$ cat config.mk
export PLATFORM = asap7
export DESIGN_NAME = scatter_trig_core
export DESIGN_NICKNAME = d
export VERILOG_FILES = /design/src/rtl/scatter_trig_core.sv
export SDC_FILE = /design/constraint.sdc
export NUM_CORES = 1
export LEC_CHECK = 0
export ABC_AREA = 1
export BUFFER_PORTS_ARGS = -buffer_cell BUFx3_ASAP7_75t_R
export CAP_MARGIN = 25
export CORE_MARGIN = 0.75
export CORE_UTILIZATION = 25
export CORNER = BC
export CTS_CLUSTER_DIAMETER = 50
export DETAILED_ROUTE_END_ITERATION = 8
export SYNTH_ARGS = -nofsm -noshare
export SYNTH_HDL_FRONTEND = slang
export SYNTH_SLANG_ARGS = --single-unit
export TNS_END_PERCENT = 50
$ cat constraint.sdc
# times in ps, capacitances in fF
create_clock -name CLK_PCLK_RIGHT -period 410 [get_ports CLK_PCLK_RIGHT]
set_input_delay 41 -clock CLK_PCLK_RIGHT [delete_from_list [all_inputs] [get_ports CLK_PCLK_RIGHT]]
set_output_delay 41 -clock CLK_PCLK_RIGHT [all_outputs]
set_load 2 [all_outputs]
$ cat src/rtl/scatter_trig_core.sv
// -----------------------------------------------------------------------------
// scatter_trig_core
//   Cosmic scatter trigger for two bar walls. The chain is:
//   input masking, per-channel pulse stretching, sliding-window ORs per wall,
//   mode selection, and a prescaled, dead-timed trigger FSM that drives a
//   1-cycle trigger pulse and a fixed-length MQDC gate.
//
// Ports:
//   CLK_PCLK_RIGHT  in   200 MHz trigger clock
//   RESET_N         in   asynchronous active-low reset
//   INP             in   bar discriminator inputs (left wall in the low bits)
//   trig_mask       in   per-channel enable (1 = enabled)
//   mode            in   0: L|R, 1: L, 2: R, 3: L&R
//   prescale        in   accept 1 of every N candidates (0 behaves as 1)
//   trig_out        out  1-cycle pulse per accepted trigger
//   gate_out        out  MQDC gate, GATE_LEN cycles
//   busy            out  high while in GATE or HOLD
//   accept_cnt      out  accepted-trigger count (wraps)
//   rate_left/right out  rising-edge counts of L and R
//                        (only when SCATTER_TRIG_RATE_CNT_EN is defined)
//
// Optional feature macro: SCATTER_TRIG_RATE_CNT_EN
// -----------------------------------------------------------------------------
module scatter_trig_core #(
  parameter int N_LEFT   = 18,
  parameter int N_RIGHT  = 28,
  parameter int WIN      = 6,
  parameter int STRETCH  = 6,
  parameter int GATE_LEN = 20,
  parameter int HOLDOFF  = 10,
  parameter int PS_W     = 16
) (
  input  logic                        CLK_PCLK_RIGHT,
  input  logic                        RESET_N,
  input  logic [N_LEFT+N_RIGHT-1:0]   INP,
  input  logic [N_LEFT+N_RIGHT-1:0]   trig_mask,
  input  logic [1:0]                  mode,
  input  logic [PS_W-1:0]             prescale,
  output logic                        trig_out,
  output logic                        gate_out,
  output logic                        busy,
  output logic [31:0]                 accept_cnt
`ifdef SCATTER_TRIG_RATE_CNT_EN
  ,
  output logic [31:0]                 rate_left,
  output logic [31:0]                 rate_right
`endif
);

  // State  | meaning
  // IDLE   | waiting for a candidate rising edge, prescaler active
  // GATE   | gate_out asserted, GATE_LEN cycles
  // HOLD   | dead time after the gate, HOLDOFF cycles
  typedef enum logic [1:0] {
    IDLE = 2'd0,
    GATE = 2'd1,
    HOLD = 2'd2
  } state_t;

  localparam int N = N_LEFT + N_RIGHT;
  localparam int NWL = N_LEFT - WIN + 1;
  localparam int NWR = N_RIGHT - WIN + 1;
  localparam logic [5:0] STR_LD  = 6'(STRETCH);
  localparam logic [7:0] GATE_LD = 8'(GATE_LEN - 1);
  localparam logic [7:0] HOLD_LD = 8'((HOLDOFF == 0) ? 0 : HOLDOFF - 1);
  localparam bit HOLD_EN = (HOLDOFF != 0);

  // Stage 1: masked input sample, plus its previous value for edge detect
  logic [N-1:0] in_q;
  logic [N-1:0] in_d;
  logic [N-1:0] in_rise;

  always_ff @(posedge CLK_PCLK_RIGHT or negedge RESET_N) begin
    if (!RESET_N) begin
      in_q <= '0;
      in_d <= '0;
    end else begin
      in_q <= INP & trig_mask;
      in_d <= in_q;
    end
  end

  assign in_rise = in_q & ~in_d;

  // Stage 2: per-channel retriggerable stretch counters
  logic [5:0]   str_cnt [N];
  logic [N-1:0] str;

  always_ff @(posedge CLK_PCLK_RIGHT or negedge RESET_N) begin
    if (!RESET_N) begin
      for (int i = 0; i < N; i++) str_cnt[i] <= '0;
    end else begin
      for (int i = 0; i < N; i++) begin
        if (in_rise[i])
          str_cnt[i] <= STR_LD;
        else if (str_cnt[i] != 6'd0)
          str_cnt[i] <= str_cnt[i] - 6'd1;
      end
    end
  end

  always_comb begin
    str = '0;
    for (int i = 0; i < N; i++) str[i] = (str_cnt[i] != 6'd0);
  end

  // Sliding windows, kept within their own wall
  logic [NWL-1:0] win_l;
  logic [NWR-1:0] win_r;
  logic           l_or;
  logic           r_or;

  for (genvar j = 0; j < NWL; j++) begin : g_win_l
    assign win_l[j] = |str[j +: WIN];
  end

  for (genvar j = 0; j < NWR; j++) begin : g_win_r
    assign win_r[j] = |str[N_LEFT + j +: WIN];
  end

  assign l_or = |win_l;
  assign r_or = |win_r;

  // Stage 3: mode selection and candidate edge
  logic cand_sel;
  logic cand_q;
  logic cand_d;
  logic cand_rise;

  always_comb begin
    cand_sel = 1'b0;
    case (mode)
      2'd0:    cand_sel = l_or | r_or;
      2'd1:    cand_sel = l_or;
      2'd2:    cand_sel = r_or;
      default: cand_sel = l_or & r_or;
    endcase
  end

  always_ff @(posedge CLK_PCLK_RIGHT or negedge RESET_N) begin
    if (!RESET_N) begin
      cand_q <= 1'b0;
      cand_d <= 1'b0;
    end else begin
      cand_q <= cand_sel;
      cand_d <= cand_q;
    end
  end

  assign cand_rise = cand_q & ~cand_d;

  // Trigger FSM
  state_t          state;
  state_t          state_n;
  logic [7:0]      timer;
  logic [7:0]      timer_n;
  logic [PS_W-1:0] ps_cnt;
  logic [PS_W-1:0] ps_n;
  logic            trig_n;
  logic [31:0]     acc_n;
  logic [PS_W:0]   ps_next;
  logic [PS_W:0]   ps_thr;

  // Widened by one bit so ps_cnt+1 never wraps before the compare
  assign ps_next = {1'b0, ps_cnt} + {{PS_W{1'b0}}, 1'b1};
  assign ps_thr  = (prescale == '0) ? {{PS_W{1'b0}}, 1'b1} : {1'b0, prescale};

  always_ff @(posedge CLK_PCLK_RIGHT or negedge RESET_N) begin
    if (!RESET_N) begin
      state      <= IDLE;
      timer      <= '0;
      ps_cnt     <= '0;
      trig_out   <= 1'b0;
      accept_cnt <= '0;
    end else begin
      state      <= state_n;
      timer      <= timer_n;
      ps_cnt     <= ps_n;
      trig_out   <= trig_n;
      accept_cnt <= acc_n;
    end
  end

  always_comb begin
    state_n = state;
    timer_n = timer;
    ps_n    = ps_cnt;
    trig_n  = 1'b0;
    acc_n   = accept_cnt;
    case (state)
      IDLE: begin
        if (cand_rise) begin
          if (ps_next >= ps_thr) begin
            ps_n    = '0;
            state_n = GATE;
            timer_n = GATE_LD;
            trig_n  = 1'b1;
            acc_n   = accept_cnt + 32'd1;
          end else begin
            ps_n = ps_next[PS_W-1:0];
          end
        end
      end
      GATE: begin
        if (timer == 8'd0) begin
          if (HOLD_EN) begin
            state_n = HOLD;
            timer_n = HOLD_LD;
          end else begin
            state_n = IDLE;
          end
        end else begin
          timer_n = timer - 8'd1;
        end
      end
      HOLD: begin
        if (timer == 8'd0)
          state_n = IDLE;
        else
          timer_n = timer - 8'd1;
      end
      default: begin
        state_n = IDLE;
        timer_n = '0;
      end
    endcase
  end

  // Decoded from state so both drop as soon as reset asserts
  assign gate_out = (state == GATE);
  assign busy     = (state == GATE) || (state == HOLD);

`ifdef SCATTER_TRIG_RATE_CNT_EN
  logic l_d;
  logic r_d;

  always_ff @(posedge CLK_PCLK_RIGHT or negedge RESET_N) begin
    if (!RESET_N) begin
      l_d        <= 1'b0;
      r_d        <= 1'b0;
      rate_left  <= '0;
      rate_right <= '0;
    end else begin
      l_d <= l_or;
      r_d <= r_or;
      if (l_or && !l_d) rate_left  <= rate_left + 32'd1;
      if (r_or && !r_d) rate_right <= rate_right + 32'd1;
    end
  end
`endif

endmodule
# Word level (Yosys, flattened, before mapping)
# Cells that the tools add are included.
[classes] n_addsub=49 multipliers=0 div=0 order_cmp=1 n_eq_ne=9 n_shift=0 mux=108 bitwise_logic=7 reduce_logical=103
[ops] op="$mux 6" n=92
[ops] op="$reduce_bool 6->1" n=46
[ops] op="$sub 6x1->6 const B" n=46
[ops] op="$and 46x46->46" n=2
[ops] op="$reduce_bool 2->1" n=46
[ops] op="$not 46->46" n=1
[ops] op="$add 32x1->32 const B" n=1
[ops] op="$mux 16" n=2
[ops] op="$mux 8" n=4
[ops] op="$reduce_or 28->1" n=1
[ops] op="$pmux 8 s3" n=1
[ops] op="$reduce_or 18->1" n=1
[ops] op="$add 16x1->17 const B" n=1
[ops] op="$ge 17x16->1" n=1
[ops] op="$logic_not 16->1" n=1
[ops] op="$logic_not 8->1" n=1
[ops] op="$mux 2" n=4
[ops] op="$ne 2x2->1 const B" n=4
[ops] op="$sub 8x1->8 const B" n=1
[ops] op="$pmux 2 s3" n=1
[ops] op="$reduce_and 3->1" n=2
[ops] op="$eq 2x1->1 const B" n=2
[ops] op="$eq 2x2->1 const B" n=2
[ops] op="$logic_not 2->1" n=2
[ops] op="9 further kinds" n=12
[word_totals] register_bits=429 latch_bits=0 ram_bits=0 rom_bits=0 out_inout_bits=35 word_cells=332 mem_count=0

# Longest topological paths before layout
# Gate-level depths: netlist of run 1.
[depth] depth_word=6 depth_mapped=16

# Worst setup path before layout of run 1
# No wires, ideal clock.
[synth_timing] path_kind="flip-flop to flip-flop" startpoint="register ps_cnt[0]" endpoint="register accept_cnt[21]" arrival_ps=309.1 required_ps=395.3 path_slack_ps=86.2 stages_incl_launch_ff=15 path_buffers=1 synth_period_minus_slack_ps=323.8 path_cell_list="DFFASRHQNx1 > NOR2x2 > NAND2x2 > NOR2x2 > AOI21x1 > NOR2x2 > XOR2x2 > NOR2x1 > NAND2x1 > NOR2x1 > NAND2x2 > AOI21x1 > BUFx6f > NAND2x1 > XOR2x2"
[synth_between] elab_chain_cells=3
[synth_lines] item="from (decl)" line="157" source="logic [PS_W-1:0] ps_cnt;"
[synth_lines] item="from (signal assigned)" line="178" source="ps_cnt <= ps_n;"
[synth_lines] item="$add 16x1->17" line="165" source="assign ps_next = {1'b0, ps_cnt} + {{PS_W{1'b0}}, 1'b1};"
[synth_lines] item="$ge 17x16->1" line="193" source="if (ps_next >= ps_thr) begin"
[synth_lines] item="$reduce_and 3->1 (no line)"
[synth_lines] item="to (signal assigned)" line="180" source="accept_cnt <= acc_n;"
[synth_lines] item="to (decl)" line="42" source="output logic [31:0] accept_cnt"
# No other way between the ends.
# A chain may end at the register's enable or synchronous reset.

# Final worst setup path of run 1
# Ends and elaborated chain as after synthesis.

==> results of run 1 <==
[stage by stage]
| step | utilization, % | hold slack, ps | instances | cell area (um2) |
|---|---|---|---|---|
| 2_1_floorplan | - | 24.1 | 2326 | 316 |
| 3_3_place_gp | 28.7 | 32.8 | 2793 | 339 |
| 3_5_place_dp | 28.7 | 33.0 | 2793 | 339 |
| 4_1_cts | 31.1 | 0.0601 | 3077 | 367 |
| 5_1_grt | 31.1 | 2.19 | 3079 | 368 |
| 6_report | 31.1 | 5.12 | 3079 | 368 |
[worst paths after layout]
kind,startpoint,endpoint,depth (start not counted)
setup / recovery,ps_cnt[0]$_DFFE_PN0P_,accept_cnt[21]$_DFFE_PN0P_,14
hold / removal,trig_mask[28],in_q[28]$_DFF_PN0_,5
setup reg to reg,ps_cnt[0]$_DFFE_PN0P_,accept_cnt[21]$_DFFE_PN0P_,14
hold reg to reg,in_q[11]$_DFF_PN0_,in_d[11]$_DFF_PN0_,1
max in group asynchronous,RESET_N,str_cnt[199]$_DFFE_PN0P_,6
min in group asynchronous,RESET_N,str_cnt[204]$_DFFE_PN0P_,4
[cell families after synthesis]
| logic type | count (synthesis) | synth area share [%] |
|---|---|---|
| other | 1 | 0.0147 |
| buffers and inverters | 360 | 5.53 |
| xor gates and xnor gates | 133 | 7.19 |
| DFF | 429 | 54.7 |
| and+or+nand+nor | 688 | 21.6 |
| AOI/OAI and AO/OA | 287 | 11.0 |
[where the power goes]
group,internal [uW],total (uW),switching [uW]
Combinational,1190,2010,812
Sequential,1970,2380,409
Clock,628,1220,596
[layout make-up]
| cell class | instances | area share [%] |
|---|---|---|
| Inverter | 350 | 4.17 |
| Tie cell | 429 | 5.10 |
| Clock buffer | 30 | 2.34 |
| Timing Repair Buffer | 402 | 8.83 |
| Sequential cell | 429 | 44.2 |
| Clock inverter | 13 | 0.678 |
| Multi-Input combinational cell | 1108 | 32.2 |
| Tap cell | 318 | 2.52 |
[layer usage]
layer | wire (um) | share of wire, % | vias to the layer above
M1 | - | - | 7404
M2 | 2070 | 42 | 10800
M3 | 2470 | 50 | 575
M4 | 283 | 5.7 | 123
M5 | 140 | 2.8 | 0
M6 | 0 | 0 | 0
M7 | 0 | 0 | -
[worst max-delay path: cells and delay by family (launching register included)]
family | cells | cell delay [ps]
AO/OA/AOI/OAI | 2 | 35
XOR/XNOR | 2 | 53
buffers and inverters | 1 | 35
flip-flops | 1 | 59
AND/OR/NAND/NOR | 9 | 152
[sequential cells by signal, indices dropped and copies added (netlist names), 2 cells and up]
register,flops
str_cnt,276
in_d,46
ps_cnt,16
in_q,46
timer,8
accept_cnt,32
state,2
[layout by cell type (no fill, tap or decap), types with 74 or more instances in the layout]
master and instances:
NOR2x1 93, AND2x2 140, AO21x1 74, AND3x1 268
DFFASRHQNx1 429, TIEHIx1 429, AOI21x1 75, XNOR2x2 92
BUFx3 154, INVx1 348, BUFx2 241, NAND2x1 110
==> results.md, run 1 <==
* GRT M3 Usage at 9.49%
* Top-count cell post-synth: DFFASRHQNx1
* Nets at 2,856
* Post-synthesis sequential area ratio at 54.7%
* Largest net degree at the start of global routing at 84
* Relative slew slack at 32.9%
* Area share of the leading cell type in the synthesized netlist at 54.7%
* Area contributors post-synth: DFFASRHQNx1, AND3x1, INVx1, XNOR2x2, AND2x2
* Vias/cell at 6.14
* DRC at 0
* Yosys cell types at 36
* Ys flop type: DFFASRHQNx1
* Setup CP Type: reg2reg
* Fmax achieved at 2780 MHz
* CP peak stage delay at 59 ps
* Area Growth Syn to Fin at 23.7%
* DP Worst Slack at 54.7 ps
* Core area at 1180 um2
* Number of buffers added on ports at 146
* Total power at 5610 uW
* P_leak at 0.179 uW
* Critical path arrival at 419 ps
* Ys async rst share at 100%
* Status: finished, final reports clean
* Root buffer cell: BUFx8
* Cell mode on critical path: NOR2x2
* WL final at 4970 um
* Floorplan row count at 127
* Largest area contributor in the netlist: DFFASRHQNx1
* Routed WL per cell at 1.61 um
* PostCTS Resize Cnt at 0
* CP required at 470 ps
* Via Count at 18,900
* Syn Inst Count at 1,898
* Ports at 147
* Fraction of layout instances using a drive strength above 1 at 28.3%
* Critical path's slowest cell: DFFASRHQNx1
* Final period util at 87.7%
* First drt pass iteration count at 4
* Clock transition at the registers of the reported paths at 20 ps
* Number of max-cap violations at 0
* Syn avg cell area at 0.157 um2
* Worst Max-Slew Pin Slew at 215 ps
* First-pass GRT wire length at 8190 um
* M2 Use GR at 10.9%
* Power Dens Cells at 15,200 nW/um2
* Die W at 36.0 um
* Overall Global Routing Usage at 4.58%
* Die Y at 36.0 um
* Layer with the highest usage: M2
* Global route overflow at 0
* Worst setup margin at 50.4 ps
* H-tree depth at 1
* Max Slew Vio Count at 0
* Fin Setup TNS at 0 ps
* Initial cell density of the core at 25.2%
* Final hold violations at 0
* ANT cells at 0
* FF-to-FF setup slack at 50 ps
* Critical Path End Type: register
* HPWL after DPL at 3450 um
* Count of final setup violators at 0
* Hold Crit Class: in2reg
* CTS sink count at 429
* Synthesis Warnings at 1
* Crit-path max FO at 17
* Unrepaired setup endpoints after global routing: false
* Multi-input logic area at 118 um2
* Die area at 1300 um2
* Max VDD drop at 0.00529 V
* Post-route clock skew at 11.6 ps
* Synthesized flop and latch total at 429
* CTS buffer count at 24
* CTS tree: done
* Grt M4 use at 0.893%
* # hold bufs at CTS at 241
* Gpl congestion at 0.525
* # Post-CTS Setup Buffers at 0
* Detail Route Antenna Nets at 0
* Reg area at 163 um2
* Worst skew pair latency at 79 ps
* Starting DRC count in detailed routing at 477
* Synth Cell Area at 297 um2
* Fillers at 5,269
* Vias in the first global route at 17,600
* CTS Buffer Depth at 3
* CP cell instances: NOR2x2, NAND2x2, NOR2x2, AOI21x1, NOR2x2, XOR2x2, NOR2x1, NAND2x1, NOR2x1, NAND2x2, AOI21x1, BUFx3, NAND2x1, XOR2x2
* Most instantiated cells after synthesis: DFFASRHQNx1, INVx1, AND3x1, AND2x2, NAND2x1
* Period minus WS final at 360 ps
* Worst Setup Start Kind: register
No activity file was read; power rests on OpenSTA's default activity.
==> run 2: changes to the inputs <==
CTS_CLUSTER_DIAMETER = unset   (was 50)
GPL_ROUTABILITY_DRIVEN = 0   (was unset)
PLACE_DENSITY = 0.45   (was unset)
==> run 2 against run 1 <==
Worst setup slack lost 12 ps. First-iteration DRC count is 9.0% lower. Clock power hardly changed. Count of clock-buffer cells in the layout up 6.
==> results.md, run 2 (same netlist as run 1, synthesis figures left out) <==
* Largest net degree at the start of global routing at 80 (-4.8%)
* Worst Max-Slew Pin Slew at 217 ps (+2.03 ps)
* Post-DP Area at 338 um2 (about the same)
* Detail Route Antenna Nets at 0 (unchanged)
* FF-to-FF setup slack at 38 ps (-12 ps)
* DRC at 0 (unchanged)
* Worst skew pair latency at 76 ps (-3 ps)
* Fmax achieved at 2690 MHz (-3.2%)
* Clock transition at the registers of the reported paths at 14 ps (-5 ps)
* CTS sink count at 429 (unchanged)
* Starting DRC count in detailed routing at 434 (-9.0%)
* CP delay by family, top: simple AND/OR/NAND/NOR gates
* Max reg flops at 276 (unchanged)
* Via Count at 19,100 (+1.0%)
* CTS buffer count at 24 (unchanged)
* Largest registers: str_cnt: 276 flops, in_d: 46 flops, in_q: 46 flops
* First drt pass iteration count at 4 (unchanged)
* ANT cells at 0 (unchanged)
* Layer with the highest usage: M2
* Ports at 147 (unchanged)
* Fin area at 366 um2 (-0.64%)
* GRT M3 Usage at 10.4% (+0.89 points)
* Hold Crit Class: in2reg
* P_leak at 0.177 uW (-0.78%)
* CP cell instances: NOR2x2, NAND2x2, NOR2x2, AOI21x1, NOR2x2, XOR2x2, NOR2x1, NAND2x1, NOR2x1, NAND2x2, AOI21x1, BUFx6f, NAND2x1, XOR2x1
* Total power at 5590 uW (-0.27%)
* Worst Reg2Reg Path Length in Cells at 14 (unchanged)
* Number of buffers added on ports at 146 (unchanged)
* Crit-path max FO at 38 (+21)
* Area Growth Syn to Fin at 22.9%
* Relative slew slack at 32.3% (-0.63 points)
* Initial cell density of the core at 25.2% (unchanged)
* Global route overflow at 0 (unchanged)
* CTS tree: done
* Fin util at 30.9% (-0.20 points)
* Critical Path End Type: register
* WL final at 5230 um (+5.2%)
* Die area at 1300 um2 (unchanged)
* Commonest non-fill, non-tap cells in the layout: DFFASRHQNx1, TIEHIx1, INVx1
* Power Dens Cells at 15,300 nW/um2 (+0.38%)
* Number of max-cap violations at 0 (unchanged)
* Vias/cell at 6.21 (+1.2%)
* Grt M4 use at 0.808% (-0.085 points)
* M2 Use GR at 11.5% (+0.60 points)
* Routed WL per cell at 1.70 um (+5.4%)
* H-tree depth at 1 (unchanged)
* Worst Setup Start Kind: register
* WP buf/inv at 1 (unchanged)
* Final hold violations at 0 (unchanged)
* HPWL after DPL at 3690 um (+7.2%)
* Overall Global Routing Usage at 4.88% (+0.29 points)
* CP peak stage delay at 59 ps (about the same)
* Floorplan row count at 127 (unchanged)
* Status: finished, final reports clean
* Period minus WS final at 372 ps (+12.0 ps)
* Fin Setup TNS at 0 ps (unchanged)
* Cell mode on critical path: NOR2x2
* Die W at 36.0 um (unchanged)
* Max Slew Vio Count at 0 (unchanged)
* CP endpoint: accept_cnt[3]$_DFFE_PN0P_
* Max VDD drop at 0.00482 V (-8.9%)
* Nets at 2,848 (-0.28%)
* Core area at 1180 um2 (unchanged)
* Worst r2r dst: accept_cnt[3]$_DFFE_PN0P_
* Root buffer cell: BUFx8
* Unrepaired setup endpoints after global routing: false
* Reg with most FFs: str_cnt
* Critical path's slowest cell: DFFASRHQNx1
* Setup crit start: ps_cnt[0]$_DFFE_PN0P_
* Setup CP Type: reg2reg
* Cell count along the critical path at 14 (unchanged)
* CP required at 469 ps (about the same)
* Fraction of layout instances using a drive strength above 1 at 28.1% (-0.18 points)
* PostCTS Resize Cnt at 0 (unchanged)
* Die Y at 36.0 um (unchanged)
* Worst r2r src: ps_cnt[0]$_DFFE_PN0P_
* First-pass GRT wire length at 8730 um (+6.6%)
* Vias in the first global route at 18,600 (+5.4%)
* Count of final setup violators at 0 (unchanged)
* CTS Buffer Depth at 3 (unchanged)
* Critical path arrival at 431 ps (+11 ps)
* Post-route clock skew at 9.46 ps (-2.11 ps)
* Final period util at 90.6% (+2.9 points)
[run 2: cell count changes in the layout (fill, tap and decap cells not counted), sizes merged]
cell / before / now
CKINVDC: 5 / 0
BUF: 432 / 430
[run 2: how the worst min path moves through the flow]
stage                       start                   endpoint  depth (start not counted)
2_1_floorplan             RESET_N  accept_cnt[0]$_DFFE_PN0P_                          0
3_3_place_gp   in_q[25]$_DFF_PN0_         in_d[25]$_DFF_PN0_                          1
3_5_place_dp   in_q[17]$_DFF_PN0_         in_d[17]$_DFF_PN0_                          1
4_1_cts             trig_mask[16]         in_q[16]$_DFF_PN0_                          5
5_1_grt             trig_mask[16]         in_q[16]$_DFF_PN0_                          5
6_report                  mode[0]           cand_q$_DFF_PN0_                          5
[run 2: layout make-up]
class | instances | area, um2
clock buffers | 36 | 9.17
clock inverters | 8 | 0.612
fillers | 5288 | 816
inverters | 350 | 15.4
multi-input cells | 1108 | 118
flip-flops and latches | 429 | 163
well taps | 318 | 9.27
tie cells | 429 | 18.8
repair buffers | 394 | 31.4
[run 2: power breakdown]
group	internal, uW	switching (uW)
sequential	1970	413
combinational	1190	827
clock	633	559
total	3790	1800
[run 2: repair_timing]
action	4_1_cts	5_1_grt
setup buffers	0	0
hold endpoints to repair	106	0
hold buffers	237	0
[run 2: routing by layer]
metal | wire length [um] | up-vias | share of wire [%]
M7 | 0 | - | 0
M3 | 2660 | 589 | 51
M2 | 2160 | 11000 | 41
M6 | 0 | 0 | 0
M5 | 132 | 0 | 2.5
M1 | - | 7388 | -
M4 | 267 | 131 | 5.1
[run 2: worst reg2reg max path: stages (launching register included)]
cell and delay (ps):
DFFASRHQNx1 59, NOR2x2 23, NAND2x2 28, NOR2x2 24, AOI21x1 21, NOR2x2 19
XOR2x2 28, NOR2x1 11, NAND2x1 13, NOR2x1 12, NAND2x2 13, AOI21x1 16
BUFx6f 35, NAND2x1 35, XOR2x1 19
[run 2: per-stage QoR]
stage	cells	setup WS (ps)	hold WS, ps
after floorplan	2326	86.2	24.1
after global placement	2791	49.0	33.2
after detailed placement	2791	46.0	33.3
after CTS	3072	39.2	1.01
after global routing	3072	21.6	3.34
final	3072	38.4	8.20
==> run 3: changes to the inputs <==
CORE_MARGIN = unset   (was 0.75)
MAX_ROUTING_LAYER = M5   (was unset)
==> run 3 against run 2 <==
Wire length rose by 0.80%. Critical path type unchanged. Fmax rose by 1.0%. Critical endpoint is now accept_cnt[2]$_DFFE_PN0P_. Largest power group unchanged. Largest cell class unchanged. Non-clock buffer count rose by 15.
==> results.md, run 3 (same netlist as run 1, synthesis figures left out) <==
* Commonest non-fill, non-tap cells in the layout: DFFASRHQNx1, TIEHIx1, INVx1
* Unrepaired setup endpoints after global routing: false
* Final hold violations at 0 (unchanged)
* Area Growth Syn to Fin at 24.2%
* Reg with most FFs: str_cnt
* Fin Setup TNS at 0 ps (unchanged)
* Initial cell density of the core at 25.2% (unchanged)
* Global route overflow at 0 (unchanged)
* Worst Max-Slew Pin Slew at 131 ps (-85.7 ps)
* # hold bufs at CTS at 249 (+5.1%)
* Status: finished, final reports clean
* Nets at 2,865 (+0.60%)
* Number of buffers added on ports at 146 (unchanged)
* CTS buffer count at 26 (+8.3%)
* DR WL M3 at 2670 um (about the same)
* Die W at 36.5 um (+1.4%)
* Setup CP Type: reg2reg
* Wl on M2 at 2220 um (+2.8%)
* Largest net degree at the start of global routing at 81 (+1.3%)
* Crit-path max FO at 13 (-66%)
* P_leak at 0.180 uW (+1.6%)
* CTS tree: done
* Root buffer cell: BUFx8
* WL M4 at 233 um (-13%)
* FF-to-FF setup slack at 42 ps (+4 ps)
* Routed WL per cell at 1.70 um (+0.22%)
* DP Worst Slack at 45.8 ps (-0.200 ps)
* Worst Reg2Reg Path Length in Cells at 14 (unchanged)
* CP peak stage delay at 59 ps (about the same)
* DP Cell Count at 2,794 (+0.11%)
* CTS Buffer Depth at 3 (unchanged)
* DRC at 0 (unchanged)
* Setup crit start: ps_cnt[0]$_DFFE_PN0P_
* Number of max-cap violations at 0 (unchanged)
* Period minus WS final at 368 ps (-3.71 ps)
* Ports at 147 (unchanged)
* Count of final setup violators at 0 (unchanged)
* Vias in the first global route at 18,300 (-1.2%)
* WL final at 5270 um (+0.80%)
* Critical path arrival at 428 ps (-3 ps)
* Critical path's slowest cell: DFFASRHQNx1
* Final cell count without fillers at 3,090 (+0.59%)
* Max Slew Vio Count at 0 (unchanged)
* # Post-CTS Setup Buffers at 0 (unchanged)
* Power Dens Cells at 15,600 nW/um2 (+1.8%)
* Fin area at 369 um2 (+1.0%)
* Starting DRC count in detailed routing at 428 (-1.4%)
* H-tree depth at 1 (unchanged)
* Post-DP Area at 339 um2 (about the same)
* Overall Global Routing Usage at 6.18% (+1.3 points)
* Worst setup margin at 42.1 ps (+3.71 ps)
* Die Y at 36.5 um (+1.4%)
* First drt pass iteration count at 4 (unchanged)
* Hold Crit Class: in2async
* Final period util at 89.7% (-0.91 points)
* Max VDD drop at 0.00431 V (-11%)
* ANT cells at 0 (unchanged)
* Clock transition at the registers of the reported paths at 13 ps (about the same)
* Floorplan row count at 127 (unchanged)
* Fmax achieved at 2720 MHz (+1.0%)
* Max reg flops at 276 (unchanged)
* Largest registers: str_cnt: 276 flops, in_d: 46 flops, in_q: 46 flops
* Relative slew slack at 59.1% (+27 points)
* Critical Path End Type: register
* CP required at 470 ps (about the same)
* CP cell instances: NOR2x2, NAND2x2, NOR2x2, AOI21x1, NOR2x2, XOR2x2, NOR2x1, NAND2x1, NOR2x1, NAND2x2, AOI21x1, BUFx3, NAND2x1, AND2x2
* Cell mode on critical path: NOR2x2
* Worst r2r src: ps_cnt[0]$_DFFE_PN0P_
* HPWL after DPL at 3740 um (+1.3%)
* CP delay by family, top: simple AND/OR/NAND/NOR gates
* CTS sink count at 429 (unchanged)
* Worst Setup Start Kind: register
* WP buf/inv at 1 (unchanged)
* Worst r2r dst: accept_cnt[2]$_DFFE_PN0P_
* Vias/cell at 6.16 (-0.88%)
* First-pass GRT wire length at 8770 um (+0.41%)
* Post-route clock skew at 10.8 ps (+1.38 ps)
* Worst skew pair latency at 79 ps (+3 ps)
* Core area at 1180 um2 (unchanged)
* Detail Route Antenna Nets at 0 (unchanged)
* Fraction of layout instances using a drive strength above 1 at 28.5% (+0.47 points)
* Die area at 1330 um2 (+2.8%)
* Via Count at 19,000 (-0.30%)
==> run 3: cell count changes in the layout (fill, tap and decap cells not counted), sizes merged <==
cell	change
BUF	+17
INV	-3
CKINVDC	+4
==> run 3: how the worst max path moves through the flow <==
| stage | slack, ps | cells past startpoint | end |
|---|---|---|---|
| 3_3_place_gp | 48 | 14 | accept_cnt[13]$_DFFE_PN0P_ |
| 4_1_cts | 40 | 14 | accept_cnt[2]$_DFFE_PN0P_ |
| 6_report | 42 | 14 | accept_cnt[2]$_DFFE_PN0P_ |
| 3_5_place_dp | 46 | 14 | accept_cnt[13]$_DFFE_PN0P_ |
| 2_1_floorplan | 86 | 14 | accept_cnt[21]$_DFFE_PN0P_ |
| 5_1_grt | 27 | 14 | accept_cnt[2]$_DFFE_PN0P_ |
==> run 3: power breakdown <==
part / switching (uW) / internal [uW]
Clock: 606 / 745
Combinational: 828 / 1190
Sequential: 410 / 1970
==> run 3: metrics by stage <==
step | hold WS, ps | total power [uW] | utilization [%]
6_report | 7.03 | 5750 | 31.3
5_1_grt | 0.832 | 5970 | 31.3
4_1_cts | 0.123 | 5800 | 31.3
3_5_place_dp | 33.2 | 4380 | 28.7
3_3_place_gp | 33.0 | 4330 | 28.7
2_1_floorplan | 24.1 | 4130 | -
==> run 3: tightest hold or removal path, delay by kind of cell <==
family / cells / cell delay (ps)
buffers and inverters: 4 / 49
==> run 3: area by class of cell <==
type	instances	area, um2
Sequential cell	429	163
Timing Repair Buffer	409	32.7
Fill cell	5342	812
Clock inverter	9	1.87
Clock buffer	38	10.5
Tap cell	318	9.27
Tie cell	429	18.8
Multi-Input combinational cell	1108	118
Inverter	350	15.4
==> run 3: per-layer routing <==
metal	vias up	part of all wire, %	GRT usage (%)
M1	7424	-	-
M2	10900	42	11.1
M3	550	51	10.1
M4	136	4.4	0.828
M5	0	2.8	1.05
M6	0	0	-
M7	-	0	-
